`config.mk`:
```
export PLATFORM = ihp-sg13g2
export DESIGN_NAME = pipeline_hazard_ctrl
export DESIGN_NICKNAME = d
export VERILOG_FILES = /design/src/rtl/pipeline_hazard_ctrl_pkg.sv /design/src/rtl/pipeline_hazard_ctrl_sat.sv /design/src/rtl/pipeline_hazard_ctrl.sv
export SDC_FILE = /design/constraint.sdc
export NUM_CORES = 1
export LEC_CHECK = 0
export BUFFER_PORTS_ARGS = -buffer_cell sg13g2_buf_2
export CAP_MARGIN = 20
export CORE_MARGIN = 35
export CORE_UTILIZATION = 50
export CTS_CLUSTER_SIZE = 4
export DETAILED_ROUTE_END_ITERATION = 7
export PLACE_DENSITY = 0.8
export SKIP_LAST_GASP = 1
export SYNTH_ARGS = -nofsm -noshare
export SYNTH_HDL_FRONTEND = slang
export SYNTH_SLANG_ARGS = --single-unit
```
`constraint.sdc`:
```
create_clock -name CLK -period 1.9 [get_ports CLK]
set_input_delay 0.475 -clock CLK [delete_from_list [all_inputs] [get_ports CLK]]
set_output_delay 0.475 -clock CLK [all_outputs]
set_load 0.03 [all_outputs]
```
`src/rtl/pipeline_hazard_ctrl_pkg.sv`:
```
// Shared types for the pipeline hazard controller.
package pipeline_hazard_ctrl_pkg;

    // Register specifier, same shape as cpu_types_pkg::regbits_t.
    typedef logic [4:0] regbits_t;

    // Register 0 is hardwired to zero and never creates a dependency.
    localparam regbits_t REG_ZERO = '0;

    // Controller FSM.
    typedef enum logic [1:0] {
        RUN   = 2'd0,
        DWAIT = 2'd1,
        HALT  = 2'd2
    } hzd_state_t;

endpackage

```
`src/rtl/pipeline_hazard_ctrl_sat.sv`:
```
// Saturating up-counter. A clear restarts the count, and an inc in the same
// cycle counts as the first event of the new run.
module sat_counter #(
    parameter int W = 32
) (
    input  logic         CLK,
    input  logic         nRST,
    input  logic         clear,
    input  logic         inc,
    output logic [W-1:0] cnt
);

    // Count up and hold at all-ones.
    always_ff @(posedge CLK or negedge nRST) begin
        if (!nRST)
            cnt <= '0;
        else if (clear)
            cnt <= W'(inc);
        else if (inc && (cnt != '1))
            cnt <= cnt + W'(1);
    end

endmodule

```
`src/rtl/pipeline_hazard_ctrl.sv`:
```
// Central stall/flush controller for the five-stage pipeline.
module pipeline_hazard_ctrl
    import pipeline_hazard_ctrl_pkg::*;
#(
    parameter int CNT_W     = 32,
    parameter int DWAIT_MAX = 1024
) (
    input  logic             CLK,
    input  logic             nRST,
    input  logic             ihit,
    input  logic             dhit,
    input  regbits_t         ifid_rs,
    input  regbits_t         ifid_rt,
    input  logic             ifid_uses_rt,
    input  logic             idex_dREN,
    input  regbits_t         idex_rt,
    input  logic             exmem_dREN,
    input  logic             exmem_dWEN,
    input  logic             ex_redirect,
    input  logic             halt_wb,
    output logic             pc_en,
    output logic             ifid_en,
    output logic             ifid_flush,
    output logic             idex_en,
    output logic             idex_flush,
    output logic             exmem_en,
    output logic             exmem_flush,
    output logic             memwb_en,
    output logic             memwb_flush,
    output logic             halted,
    output logic             mem_timeout,
    output logic [CNT_W-1:0] stall_cycles,
    output logic [CNT_W-1:0] flush_cycles
);

    localparam int WD_W = $clog2(DWAIT_MAX + 1);

    hzd_state_t      state, state_nxt;
    logic            mem_req;
    logic            wait_now;
    logic            load_use;
    logic            stall_inc;
    logic            flush_inc;
    logic            wd_clear;
    logic            wd_hit;
    logic [WD_W-1:0] wd_cnt;

    assign mem_req = exmem_dREN | exmem_dWEN;

    // A data access is outstanding: either a new unserved request in RUN, or
    // an earlier one still waiting in DWAIT.
    assign wait_now = ((state == RUN) && mem_req && !dhit) ||
                      ((state == DWAIT) && !dhit);

    assign load_use = idex_dREN && (idex_rt != REG_ZERO) &&
                      ((idex_rt == ifid_rs) || (ifid_uses_rt && (idex_rt == ifid_rt)));

    // Latch controls, highest-priority hazard first.
    always_comb begin
        pc_en       = 1'b1;
        ifid_en     = 1'b1;
        ifid_flush  = 1'b0;
        idex_en     = 1'b1;
        idex_flush  = 1'b0;
        exmem_en    = 1'b1;
        exmem_flush = 1'b0;
        memwb_en    = 1'b1;
        memwb_flush = 1'b0;
        if (!nRST) begin
            // Hold everything and keep bubbles at every latch input.
            pc_en       = 1'b0;
            ifid_en     = 1'b0;
            idex_en     = 1'b0;
            exmem_en    = 1'b0;
            memwb_en    = 1'b0;
            ifid_flush  = 1'b1;
            idex_flush  = 1'b1;
            exmem_flush = 1'b1;
            memwb_flush = 1'b1;
        end else if (state == HALT) begin
            pc_en    = 1'b0;
            ifid_en  = 1'b0;
            idex_en  = 1'b0;
            exmem_en = 1'b0;
            memwb_en = 1'b0;
        end else if (wait_now) begin
            // Freeze the front of the pipe; WB sees bubbles until memory answers.
            pc_en       = 1'b0;
            ifid_en     = 1'b0;
            idex_en     = 1'b0;
            exmem_en    = 1'b0;
            memwb_flush = 1'b1;
        end else if (ex_redirect) begin
            // Wrong-path IF/ID and ID/EX are dropped; a missed fetch is moot.
            ifid_flush = 1'b1;
            idex_flush = 1'b1;
        end else if (load_use) begin
            pc_en      = 1'b0;
            ifid_en    = 1'b0;
            idex_flush = 1'b1;
        end else if (!ihit) begin
            pc_en      = 1'b0;
            ifid_flush = 1'b1;
        end
    end

    // Next-state logic; halt overrides everything and only reset leaves HALT.
    always_comb begin
        state_nxt = state;
        case (state)
            RUN:     if (wait_now) state_nxt = DWAIT;
            DWAIT:   if (dhit)     state_nxt = RUN;
            HALT:    state_nxt = HALT;
            default: state_nxt = RUN;
        endcase
        if (halt_wb)
            state_nxt = HALT;
    end

    // State register.
    always_ff @(posedge CLK or negedge nRST) begin
        if (!nRST)
            state <= RUN;
        else
            state <= state_nxt;
    end

    assign halted = (state == HALT);

    assign stall_inc = !pc_en && (state != HALT);
    assign flush_inc = ex_redirect && (state != HALT) && !wait_now;

    sat_counter #(.W(CNT_W)) u_stall_cnt (
        .CLK   (CLK),
        .nRST  (nRST),
        .clear (1'b0),
        .inc   (stall_inc),
        .cnt   (stall_cycles)
    );

    sat_counter #(.W(CNT_W)) u_flush_cnt (
        .CLK   (CLK),
        .nRST  (nRST),
        .clear (1'b0),
        .inc   (flush_inc),
        .cnt   (flush_cycles)
    );

    // Watchdog counts every waiting cycle; it restarts on each new wait since
    // it is held clear whenever we are not already in DWAIT.
    assign wd_clear = (state != DWAIT);

    sat_counter #(.W(WD_W)) u_wd_cnt (
        .CLK   (CLK),
        .nRST  (nRST),
        .clear (wd_clear),
        .inc   (wait_now),
        .cnt   (wd_cnt)
    );

    // True in the wait cycle that brings the count up to DWAIT_MAX.
    assign wd_hit = wait_now &&
                    (wd_clear ? (DWAIT_MAX <= 1) : (wd_cnt >= WD_W'(DWAIT_MAX - 1)));

    // Sticky timeout flag; informational only.
    always_ff @(posedge CLK or negedge nRST) begin
        if (!nRST)
            mem_timeout <= 1'b0;
        else if (wd_hit)
            mem_timeout <= 1'b1;
    end

endmodule

```
* Word-level counts from Yosys, hierarchy flattened
Cells that the tools add are included.
Storage, ports and cells: bits in registers 78, output and inout bits 75, logic and storage cells 81
Operators by class: $add $sub $neg 3, magnitude comparators 1, equal/unequal tests 11, multiplexer cells 38, bitwise logic cells 1, reduce and logical (&&, ||, !) cells 22
Operator list (count):
- adder 32 x 1 -> 32 bit (second input constant) | 2
- != test 32 bit (second input constant) | 2
- 2-to-1 mux 1 bit | 32
- 2-to-1 mux 11 bit | 2
- logical AND 1 bit | 13
- adder 11 x 1 -> 11 bit (second input constant) | 1
- greater-or-equal comparator 11 x 10 -> 1 bit (second input constant) | 1
- != test 11 bit (second input constant) | 1
- == test 5 bit | 2
- 2-to-1 mux 2 bit | 3
- one-hot mux 2 bit (3 select lines) | 1
- nonzero test 5 bit | 1
- logical NOT 1 bit | 3
- != test 3 x 2 -> 1 bit (second input constant) | 1
- != test 3 bit (second input constant) | 1
- == test 2 x 1 -> 1 bit (second input constant) | 1
- == test 2 bit (second input constant) | 1
- logical NOT 2 bit | 1
- logical OR 1 bit | 2
- != test 2 x 1 -> 1 bit (second input constant) | 1
- != test 2 bit (second input constant) | 1
- AND reduction 2 bit | 1
- nonzero test 2 bit | 1
- bitwise OR 1 bit | 1

* Logic depth before layout (Yosys ltp)
Gate-level depths: netlist (run 1).
word-level depth 12, gate-level depth with buffers 8, depth with buffers taken out 6

* Modules after synthesis
Synthesis (run 1) repeated with hierarchy kept, for this count alone.
Second synthesis, totals: cell total of the unflattened synthesis 495, area total of the unflattened synthesis 7983.3 sq um
By module, submodules not included:
- sat_counter at u_flush_cnt ... | instances 2, cells an instance 187, area an instance 3100.8 sq um
- sat_counter at u_wd_cnt | instances 1, cells an instance 62, area an instance 1056.0 sq um
- pipeline_hazard_ctrl | instances 1, cells an instance 59, area an instance 725.7 sq um

* Least setup slack after synthesis (run 1)
No wires, ideal clock.
kind input-to-output, start input port idex_rt[0], end output port ifid_flush, arrival time 1201 ps, path slack 224 ps, stages 6, buffers on the path 0, cells stage by stage xor2_1 -> nor4_1 -> a22oi_1 -> nor2_1 -> o21ai_1 -> a21o_1
Between the ends: word-level cells in the longest chain between the ends 9
RTL lines:
- start, declared | RTL line pipeline_hazard_ctrl.sv:16 | input regbits_t idex_rt,
- == test 5 bit | RTL line pipeline_hazard_ctrl.sv:56 | ((idex_rt == ifid_rs) || (ifid_uses_rt && (idex_rt == ifid_rt)));
- logical AND 1 bit | RTL line pipeline_hazard_ctrl.sv:56
- logical OR 1 bit | RTL line pipeline_hazard_ctrl.sv:56
- logical AND 1 bit (*) | RTL line pipeline_hazard_ctrl.sv:55 | assign load_use = idex_dREN && (idex_rt != REG_ZERO) &&
- 2-to-1 mux 1 bit (*) | RTL line pipeline_hazard_ctrl.sv:97 | end else if (load_use) begin
- 2-to-1 mux 1 bit (*) | RTL line pipeline_hazard_ctrl.sv:93 | end else if (ex_redirect) begin
- 2-to-1 mux 1 bit (*) | RTL line pipeline_hazard_ctrl.sv:86 | end else if (wait_now) begin
- 2-to-1 mux 1 bit (*) | RTL line pipeline_hazard_ctrl.sv:80 | end else if (state == HALT) begin
- 2-to-1 mux 1 bit (*) | RTL line pipeline_hazard_ctrl.sv:69 | if (!nRST) begin
- end, declared | RTL line pipeline_hazard_ctrl.sv:23 | output logic ifid_flush,
Every way passes the cells marked *; elsewhere a longest branch is shown, timed or not.

* Final worst setup path (run 1)
start input port idex_rt[0], end output port idex_flush
Between the ends: word-level cells in the longest chain between the ends 9
RTL lines:
- == test 5 bit | RTL line pipeline_hazard_ctrl.sv:56
- logical AND 1 bit | RTL line pipeline_hazard_ctrl.sv:56
- logical OR 1 bit | RTL line pipeline_hazard_ctrl.sv:56
- logical AND 1 bit (*) | RTL line pipeline_hazard_ctrl.sv:55
- 2-to-1 mux 1 bit (*) | RTL line pipeline_hazard_ctrl.sv:97
- 2-to-1 mux 1 bit (*) | RTL line pipeline_hazard_ctrl.sv:93
- 2-to-1 mux 1 bit (*) | RTL line pipeline_hazard_ctrl.sv:86
- 2-to-1 mux 1 bit (*) | RTL line pipeline_hazard_ctrl.sv:80
- 2-to-1 mux 1 bit (*) | RTL line pipeline_hazard_ctrl.sv:69
- end, declared | RTL line pipeline_hazard_ctrl.sv:25 | output logic idex_flush,
Marks and branches as above.

==> reports/qor.txt, run 1 <==
R2r setup slk: 0.30 ns
Global Route Usage Sum: 0.0555
Final Hold Viols: 0
Final Cycle Share: 0.957
Initial antenna violation count: 0
Vias in the first global route: 3146
Worst Clk Skew: 0.00747 ns
Rows: 30
Total CTS buffers: 17
Worst-Skew Late Latency: 0.34 ns
Top Ports: 100
IO buf count: 99
Failing checks: fanout limit
Largest family of logic cells by synthesized area: simple AND/OR/NAND/NOR gates
Largest fanout on the critical path: 3
Core Footprint: 0.0134 mm²
GP Congestion: 0.527
Synth Area per Inst: 18.6 µm²
Sequential Power Share: 0.623
Via/cell ratio: 5.99
Hold Crit Class: flop to flop
# Post-CTS Setup Buffers: 0
Commonest cells after routing, fill and taps aside: 100 x buf_2, 78 x dfrbpq_1, 47 x xnor2_1
Cts hold-fix bufs: 0
Switching portion of total power: 0.190
Period minus WS final: 1.82 ns
Leakage: 361 nW
Post-synthesis simple-gate area fraction: 0.240
First-pass GRT wire length: 22300 µm
Net count, final: 541
Largest net degree at the start of global routing: 17
VDD IR max: 0.00867 V
Crit path from: idex_rt[0]
Initial drt markers: 158
Total power: 0.00385 W
Unique masters post-synth: 31
CTS tree: built
Synthesized flop and latch total: 78
H-Tree Depth: 4
CP Capture Point: idex_flush
GRT Residual Overflow: 0
ANT nets after route: 0
Crit start category: primary input
Slew HR: 0.859
ANT cells: 0
Outcome: finished with violations
Max-fanout violation count: 1
Power per cell area: 452 mW/mm²
FILL cells: 653
Compound-Gate Fraction of Synth Area: 0.0400
Cells after Synth: 381
Clock sinks: 78
Max Slew Vio Count: 0
Worst reg2reg startpoint: u_stall_cnt.cnt[0]
Worst Path Arrival: 1.34 ns
RSZ-0062 raised after global routing: no
Drt wl/cell: 28.7 µm
Kind of critical path: primary input to output port
Dpl ws: 0.0336 ns
Max Freq: 550 MHz
Post-Synthesis Cell Area: 0.00708 mm²
Post-synthesis xor/xnor area fraction: 0.141
Layout area overhead: 20.3%
Worst-case reg-to-reg path depth: 7
Setup_tns: 0 ns
Share of cells above drive strength 1: 0.254
Post-synthesis sequential area ratio: 0.540
CP endpoint kind: output port
Starting Density: 0.527
Num tapcells: 0
YS warnings: 1
DRC violations left: 0
Root Driver: buf_4
Final setup fails: 0
Critical R2R Capture: u_stall_cnt.cnt[25]
Gate power share: 0.102
Psw: 0.000731 W
Number of detailed-route iterations in the first pass: 4
Worst-margin pin slew: 0.353 ns
Hpwl dp: 12100 µm
Int Power: 0.00312 W
Clock-pin transition on the worst setup and hold timing paths: 0.03 ns
Max Buffers Root-to-Sink: 2
Syn_nets: 406
Vias: 3090
Die Span Y: 189 µm
Commonest non-fill, non-tap cell in the layout: buf_2
DIE WIDTH: 189 µm
Max-cap violations: 0
Setup slack after layout: 0.0810 ns
Die area: 0.0357 mm²
CP required: 1.42 ns
Clock power frac: 0.275
Mux contribution to synthesized area: 0.0154
Total wire length: 14800 µm
==> cell type report <==
class / instances / area (µm²) / share of cell area
Timing Repair Buffer: 126 / 1100 / 0.130
Inverter: 13 / 70.8 / 0.00831
Clock buffer: 17 / 392 / 0.0460
Clock inverter: 2 / 10.9 / 0.00128
Multi-Input combinational cell: 280 / 3120 / 0.366
Sequential cell: 78 / 3820 / 0.449
==> cell usage after synthesis, drive strengths merged <==
| cell | n | share of area |
|---|---|---|
| or4 | 1 | 0.0021 |
| nor3 | 11 | 0.017 |
| nand4 | 26 | 0.040 |
| nor2 | 26 | 0.027 |
| or3 | 3 | 0.0054 |
| nor4 | 5 | 0.0077 |
| mux2 | 6 | 0.015 |
| a22oi | 1 | 0.0015 |
| xnor2 | 47 | 0.096 |
| xor2 | 22 | 0.045 |
| and4 | 12 | 0.025 |
| or2 | 3 | 0.0038 |
| a21oi | 14 | 0.020 |
| buf | 10 | 0.013 |
| o21ai | 10 | 0.013 |
| nand2b | 3 | 0.0038 |
| dfrbpq | 78 | 0.54 |
| nand2 | 28 | 0.029 |
| nor2b | 6 | 0.0087 |
| and2 | 16 | 0.021 |
| a21o | 3 | 0.0054 |
| inv | 13 | 0.010 |
| and3 | 6 | 0.011 |
| nand3 | 31 | 0.040 |
==> layer usage <==
layer | global-route usage | wire length (µm) | vias up
Metal3 | 0.0780 | 5470 | 53
Metal2 | 0.150 | 9070 | 1385
Metal1 | - | - | 1652
Metal5 | 0 | 0 | -
Metal4 | 0.00120 | 242 | 0
==> power by group through the flow <==
stage	logic [W]	clock network, W	registers, W
after floorplan	0.000132	0	0.00250
after global placement	0.000388	0	0.00242
after detailed placement	0.000397	0	0.00242
after CTS	0.000399	0.00108	0.00240
after global routing	0.000424	0.00114	0.00240
final	0.000392	0.00106	0.00240
==> sequential cells by signal, indices dropped and copies added, names as in the netlist <==
name / count
u_wd_cnt.cnt: 11
state: 2
mem_timeout: 1
u_flush_cnt.cnt: 32
u_stall_cnt.cnt: 32
==> cells by family (layout without fill, tap and decap cells) <==
kind of cell / Yosys count / count (layout)
multiplexers: 6 / 6
buffers and inverters: 23 / 158
AND/OR/NAND/NOR: 177 / 177
flip-flops: 78 / 78
XOR/XNOR: 69 / 69
AO/OA/AOI/OAI: 28 / 28
==> through the flow <==
step           instance area [µm²]  hold WS (ns)  utilization  std cells
6_report                      8510         0.289        0.633        516
5_1_grt                       8510         0.307        0.633        516
4_1_cts                       8490         0.292        0.631        516
3_5_place_dp                  8080         0.283        0.601        497
3_3_place_gp                  8080         0.279        0.601        497
2_1_floorplan                 7080         0.290            -        381
==> critical path, cell delays in order <==
cell	delay [ns]
buf_2	0.08
xor2_1	0.12
nor4_2	0.15
a22oi_1	0.13
nor2_2	0.09
buf_1	0.09
o21ai_1	0.06
nand2_1	0.05
buf_4	0.11
==> worst min path at each step <==
stage / from / to / slack [ns] / cells after the start
after global placement: u_flush_cnt.cnt[5] / u_flush_cnt.cnt[5] / 0.28 / 1
after detailed placement: u_stall_cnt.cnt[12] / u_stall_cnt.cnt[12] / 0.28 / 1
after CTS: u_stall_cnt.cnt[12] / u_stall_cnt.cnt[12] / 0.29 / 1
final: u_stall_cnt.cnt[8] / u_stall_cnt.cnt[8] / 0.29 / 1
after global routing: u_stall_cnt.cnt[12] / u_stall_cnt.cnt[12] / 0.31 / 1
after floorplan: u_wd_cnt.cnt[10] / u_wd_cnt.cnt[10] / 0.29 / 2
==> timing repair <==
| action | in CTS | in global routing |
|---|---|---|
| resized for setup | 0 | 4 |
| endpoints found under the hold margin | 0 | 0 |
| endpoints found under the setup margin | 0 | 3 |
No activity file was read; power rests on OpenSTA's default activity.
==> run 2: changes to the inputs <==
Settings changed: CELL_PAD_IN_SITES_DETAIL_PLACEMENT set to 1, CELL_PAD_IN_SITES_GLOBAL_PLACEMENT set to 1, CORE_UTILIZATION 50 to 44, PLACE_DENSITY 0.8 to 0.86.
==> run 2 against run 1 <==
Compared with the run above:
- the run still ends with fanout limit unresolved
- fmax down 4.2%
- highest routed layer unchanged
- sequential power about the same
- combinational power up 5.9%
- first-iteration DRC count up 0.63%
- via count up 1.1%
==> reports/qor.txt, run 2 (synthesis gave the netlist of run 1 again) <==
Slew HR: 0.839
Final Hold Viols: 0
Vias: 3124
R2r setup slk: 0.26 ns
Worst-Skew Late Latency: 0.33 ns
Die Span Y: 197 µm
Starting Density: 0.462
Metal3 GRT Util: 0.0767
Largest net degree at the start of global routing: 17
Total power: 0.00386 W
FILL cells: 1006
Setup slack after layout: 0.000851 ns
Vias in the first global route: 3258
First-pass GRT wire length: 24000 µm
DRC violations left: 0
IO buf count: 99
Outcome: finished with violations
Number of detailed-route iterations in the first pass: 4
Worst Path Arrival: 1.42 ns
GRT Residual Overflow: 0
Top Ports: 100
Placed cell areas: 0.00814 mm²
Failing checks: fanout limit
Register area: 0.00382 mm²
Largest fanout on the critical path: 3
Max-fanout violation count: 1
CP endpoint kind: output port
Global Route Usage Sum: 0.0548
Most used routing layer in global routing: Metal2
Max-cap violations: 0
Root Driver: buf_4
Metal4 Resource Use GR: 0.00111
Total wire length: 16100 µm
Dpl ws: 0.0431 ns
VDD IR max: 0.00813 V
Layout area overhead: 20.9%
Multi-input logic area: 0.00311 mm²
Num tapcells: 0
Rows: 32
Initial antenna violation count: 0
Final Cycle Share: 1.00
Max Freq: 527 MHz
DIE WIDTH: 197 µm
Max Slew Vio Count: 0
Drt wl/cell: 31.3 µm
Die area: 0.0387 mm²
Share of cells above drive strength 1: 0.256
Core Footprint: 0.0153 mm²
ANT cells: 0
Hold Crit Class: flop to flop
Largest registers: u_flush_cnt.cnt: 32 flops, u_stall_cnt.cnt: 32 flops, u_wd_cnt.cnt: 11 flops
Clock-pin transition on the worst setup and hold timing paths: 0.03 ns
Fin area: 0.00856 mm²
H-Tree Depth: 4
Hpwl dp: 13100 µm
Clock sinks: 78
CTS tree: built
Worst Clk Skew: 0.00343 ns
Crit start category: primary input
Net count, final: 540
Power per cell area: 451 mW/mm²
Max Buffers Root-to-Sink: 2
Non-filler cells, final: 515
WHS: 0.294 ns
Leakage: 421 nW
Commonest non-fill, non-tap cell in the layout: buf_2
Kind of critical path: primary input to output port
Commonest cells after routing, fill and taps aside: 99 x buf_2, 78 x dfrbpq_1, 47 x xnor2_1
GP Congestion: 0.512
Final setup fails: 0
Initial drt markers: 159
Via/cell ratio: 6.07
Cts hold-fix bufs: 0
CP required: 1.42 ns
Total CTS buffers: 17
Period minus WS final: 1.90 ns
Inst Count DP: 496
Worst-margin pin slew: 0.403 ns
Metal2 track demand over resource: 0.149
ANT nets after route: 0
## run 2: changes by cell type in the layout (fill, tap and decap cells not counted), sizes merged
cell	change
buf	-1
## run 2: report_power, final
group / switching [W] / internal (W)
Sequential: 0.0000613 / 0.00234
Combinational: 0.000254 / 0.000161
Clock: 0.000411 / 0.000636
Total: 0.000727 / 0.00313
## run 2: worst paths after layout
kind | startpoint | end | cells after the start
hold reg to reg | u_flush_cnt.cnt[1] | u_flush_cnt.cnt[1] | 1
setup reg to reg | u_stall_cnt.cnt[9] | u_stall_cnt.cnt[26] | 7
setup / recovery | idex_rt[2] | pc_en | 8
max in group asynchronous | nRST | u_wd_cnt.cnt[7] | 5
hold / removal | u_flush_cnt.cnt[1] | u_flush_cnt.cnt[1] | 1
min in group asynchronous | nRST | u_stall_cnt.cnt[6] | 2
## run 2: critical path, stage by stage
cell and delay [ns]:
buf_2 0.08, xor2_1 0.12, nor4_2 0.18, a22oi_1 0.14, buf_1 0.11, o21ai_1 0.11, a21oi_1 0.09, buf_2 0.13
## run 2: final cells by class
cell class / instances / area share
flip-flops and latches: 78 / 0.447
repair buffers: 125 / 0.135
clock buffers: 17 / 0.0458
inverters: 13 / 0.00827
multi-input cells: 280 / 0.363
clock inverters: 2 / 0.00127
## run 2: through the flow
stage                     utilization  setup TNS [ns]
after floorplan                     -               0
after global placement          0.531               0
after detailed placement        0.531               0
after CTS                       0.557               0
after global routing            0.558        -0.00539
final                           0.558               0
## run 2: routing by layer
metal	part of all wire	routed length [µm]	vias up
Metal1	-	-	1645
Metal2	0.61	9830	1444
Metal3	0.38	6070	35
Metal4	0.014	225	0
Metal5	0	0	-
## run 2: timing repair
action,CTS,global route
resized for setup,0,2
setup buffers,0,0
setup endpoints to repair,0,2
==> run 3: changes to the inputs <==
Settings changed: CORE_ASPECT_RATIO set to 0.8.
==> run 3 against run 2 <==
Compared with the run above:
- the flow still finishes with violations (fanout limit)
- critical path depth decreased by 1
- sequential cell count unchanged
- fmax increased by 2.3%
- first-iteration DRC count decreased by 38%
- core utilization increased by 1.6 points
- sequential share of layout area decreased by 1.8 points
- non-clock buffer count increased by 2
- worst setup slack improved by 0.043 ns
- final cell count increased by 0.39%
- sequential power about the same
- critical endpoint is now idex_flush
- largest cell class unchanged
- largest power group unchanged
- highest routed layer unchanged
==> reports/qor.txt, run 3 (synthesis gave the netlist of run 1 again) <==
GP Congestion: 0.519
Commonest non-fill, non-tap cell in the layout: buf_2
Layout area overhead: 25.8%
Root Driver: buf_8
Slowest cell on the critical path: or4_1
Worst Path Arrival: 1.38 ns
Multi-input logic area: 0.00312 mm²
DIE WIDTH: 212 µm
Drt wl/cell: 32.2 µm
Total CTS buffers: 17
Final Hold Viols: 0
CP max stage delay: 0.22 ns
Worst hold stages: 1
Num tapcells: 0
WHS: 0.289 ns
Setup_tns: 0 ns
IO buf count: 99
Psw: 0.000840 W
Gate power share: 0.089
Max Buffers Root-to-Sink: 2
Crit start category: primary input
Rows: 29
Largest net degree at the start of global routing: 17
VDD IR max: 0.0128 V
Power per cell area: 516 mW/mm²
Max Freq: 539 MHz
Period minus WS final: 1.86 ns
Slew HR: 0.849
FILL cells: 994
Clock sinks: 78
CTS tree: built
Vias in the first global route: 3443
Max Slew Vio Count: 0
CP endpoint kind: output port
Commonest cells after routing, fill and taps aside: 98 x buf_2, 78 x dfrbpq_1, 47 x xnor2_1
Max-cap violations: 0
Failing checks: fanout limit
DRC violations left: 0
First-pass GRT wire length: 25000 µm
Worst-case reg-to-reg path depth: 7
Worst Clk Skew: 0.00797 ns
Sequential Power Share: 0.524
Max-fanout violation count: 1
ANT nets after route: 0
Cts hold-fix bufs: 0
Worst-Skew Late Latency: 0.29 ns
Initial drt markers: 99
Inst Count DP: 496
Outcome: finished with violations
Share of cells above drive strength 1: 0.253
Setup slack after layout: 0.0434 ns
Non-filler cells, final: 517
Largest registers: u_flush_cnt.cnt: 32 flops, u_stall_cnt.cnt: 32 flops, u_wd_cnt.cnt: 11 flops
CP cell instances: buf_2 -> or4_1 -> o21ai_1 -> nor2_2 -> o21ai_1 -> nand2_1 -> buf_2
Number of detailed-route iterations in the first pass: 4
Routed wl Metal4: 204 µm
Core Footprint: 0.0155 mm²
Switching portion of total power: 0.183
Initial antenna violation count: 0
Final setup fails: 0
Metal3 routed WL: 6220 µm
Top Ports: 100
Hpwl dp: 13300 µm
Vias: 3189
ANT cells: 0
GRT Residual Overflow: 0
Die area: 0.0389 mm²
Dpl ws: 0.0159 ns
Register area: 0.00382 mm²
Final Cycle Share: 0.977
Largest fanout on the critical path: 3
Worst-margin pin slew: 0.379 ns
Via/cell ratio: 6.17
CP required: 1.42 ns
H-Tree Depth: 4
Int Power: 0.00375 W
Clock-pin transition on the worst setup and hold timing paths: 0.03 ns
Total wire length: 16600 µm
Hold Crit Class: flop to flop
Leakage: 423 nW
Starting Density: 0.456
Global Route Usage Sum: 0.0569
Metal2 wire length: 10200 µm
Die Span Y: 183 µm
Net count, final: 542
Kind of critical path: primary input to output port
Clock power frac: 0.387
==> run 3: worst paths after layout <==
path | endpoint | from | slack (ns)
worst max-delay path | idex_flush | idex_rt[1] | 0.04
worst min-delay path | u_flush_cnt.cnt[19] | u_flush_cnt.cnt[19] | 0.29
worst max register to register | u_stall_cnt.cnt[22] | u_stall_cnt.cnt[0] | 0.26
worst min register to register | u_flush_cnt.cnt[19] | u_flush_cnt.cnt[19] | 0.29
max in group asynchronous | u_flush_cnt.cnt[24] | nRST | 0.75
min in group asynchronous | u_flush_cnt.cnt[18] | nRST | 0.60
==> run 3: power groups by stage <==
stage	sequential [W]	combinational [W]	clock [W]
finish	0.00241	0.000410	0.00178
global route	0.00242	0.000442	0.00186
CTS	0.00241	0.000413	0.00181
detailed placement	0.00243	0.000409	0
global placement	0.00242	0.000401	0
floorplan	0.00250	0.000132	0
==> run 3: what timing repair did <==
item	4_1_cts	5_1_grt
setup endpoints to repair	0	3
setup buffers	0	2
resized for setup	0	4
==> run 3: cell type report <==
class / count / share of cell area
Clock buffer: 17 / 0.0841
Clock inverter: 2 / 0.00122
Inverter: 13 / 0.00794
Multi-Input combinational cell: 280 / 0.350
Sequential cell: 78 / 0.429
Timing Repair Buffer: 127 / 0.128
==> run 3: layer usage <==
metal | up-vias | global-route usage | share of wire
Metal1 | 1659 | - | -
Metal4 | 0 | 0 | 0.012
Metal5 | - | 0 | 0
Metal2 | 1506 | 0.157 | 0.61
Metal3 | 24 | 0.0790 | 0.37
==> run 3: worst max-delay path, delay by kind of cell <==
kind | cells | cell delay, ns
and+or+nand+nor | 3 | 0.39
AOI/OAI and AO/OA | 2 | 0.28
buffers and inverters | 2 | 0.23
==> run 3: per-stage QoR <==
step / util / area (µm²) / power [W]
finish: 0.574 / 8910 / 0.00459
global route: 0.574 / 8910 / 0.00472
global placement: 0.522 / 8110 / 0.00282
floorplan: - / 7080 / 0.00263
detailed placement: 0.522 / 8110 / 0.00284
CTS: 0.571 / 8870 / 0.00463
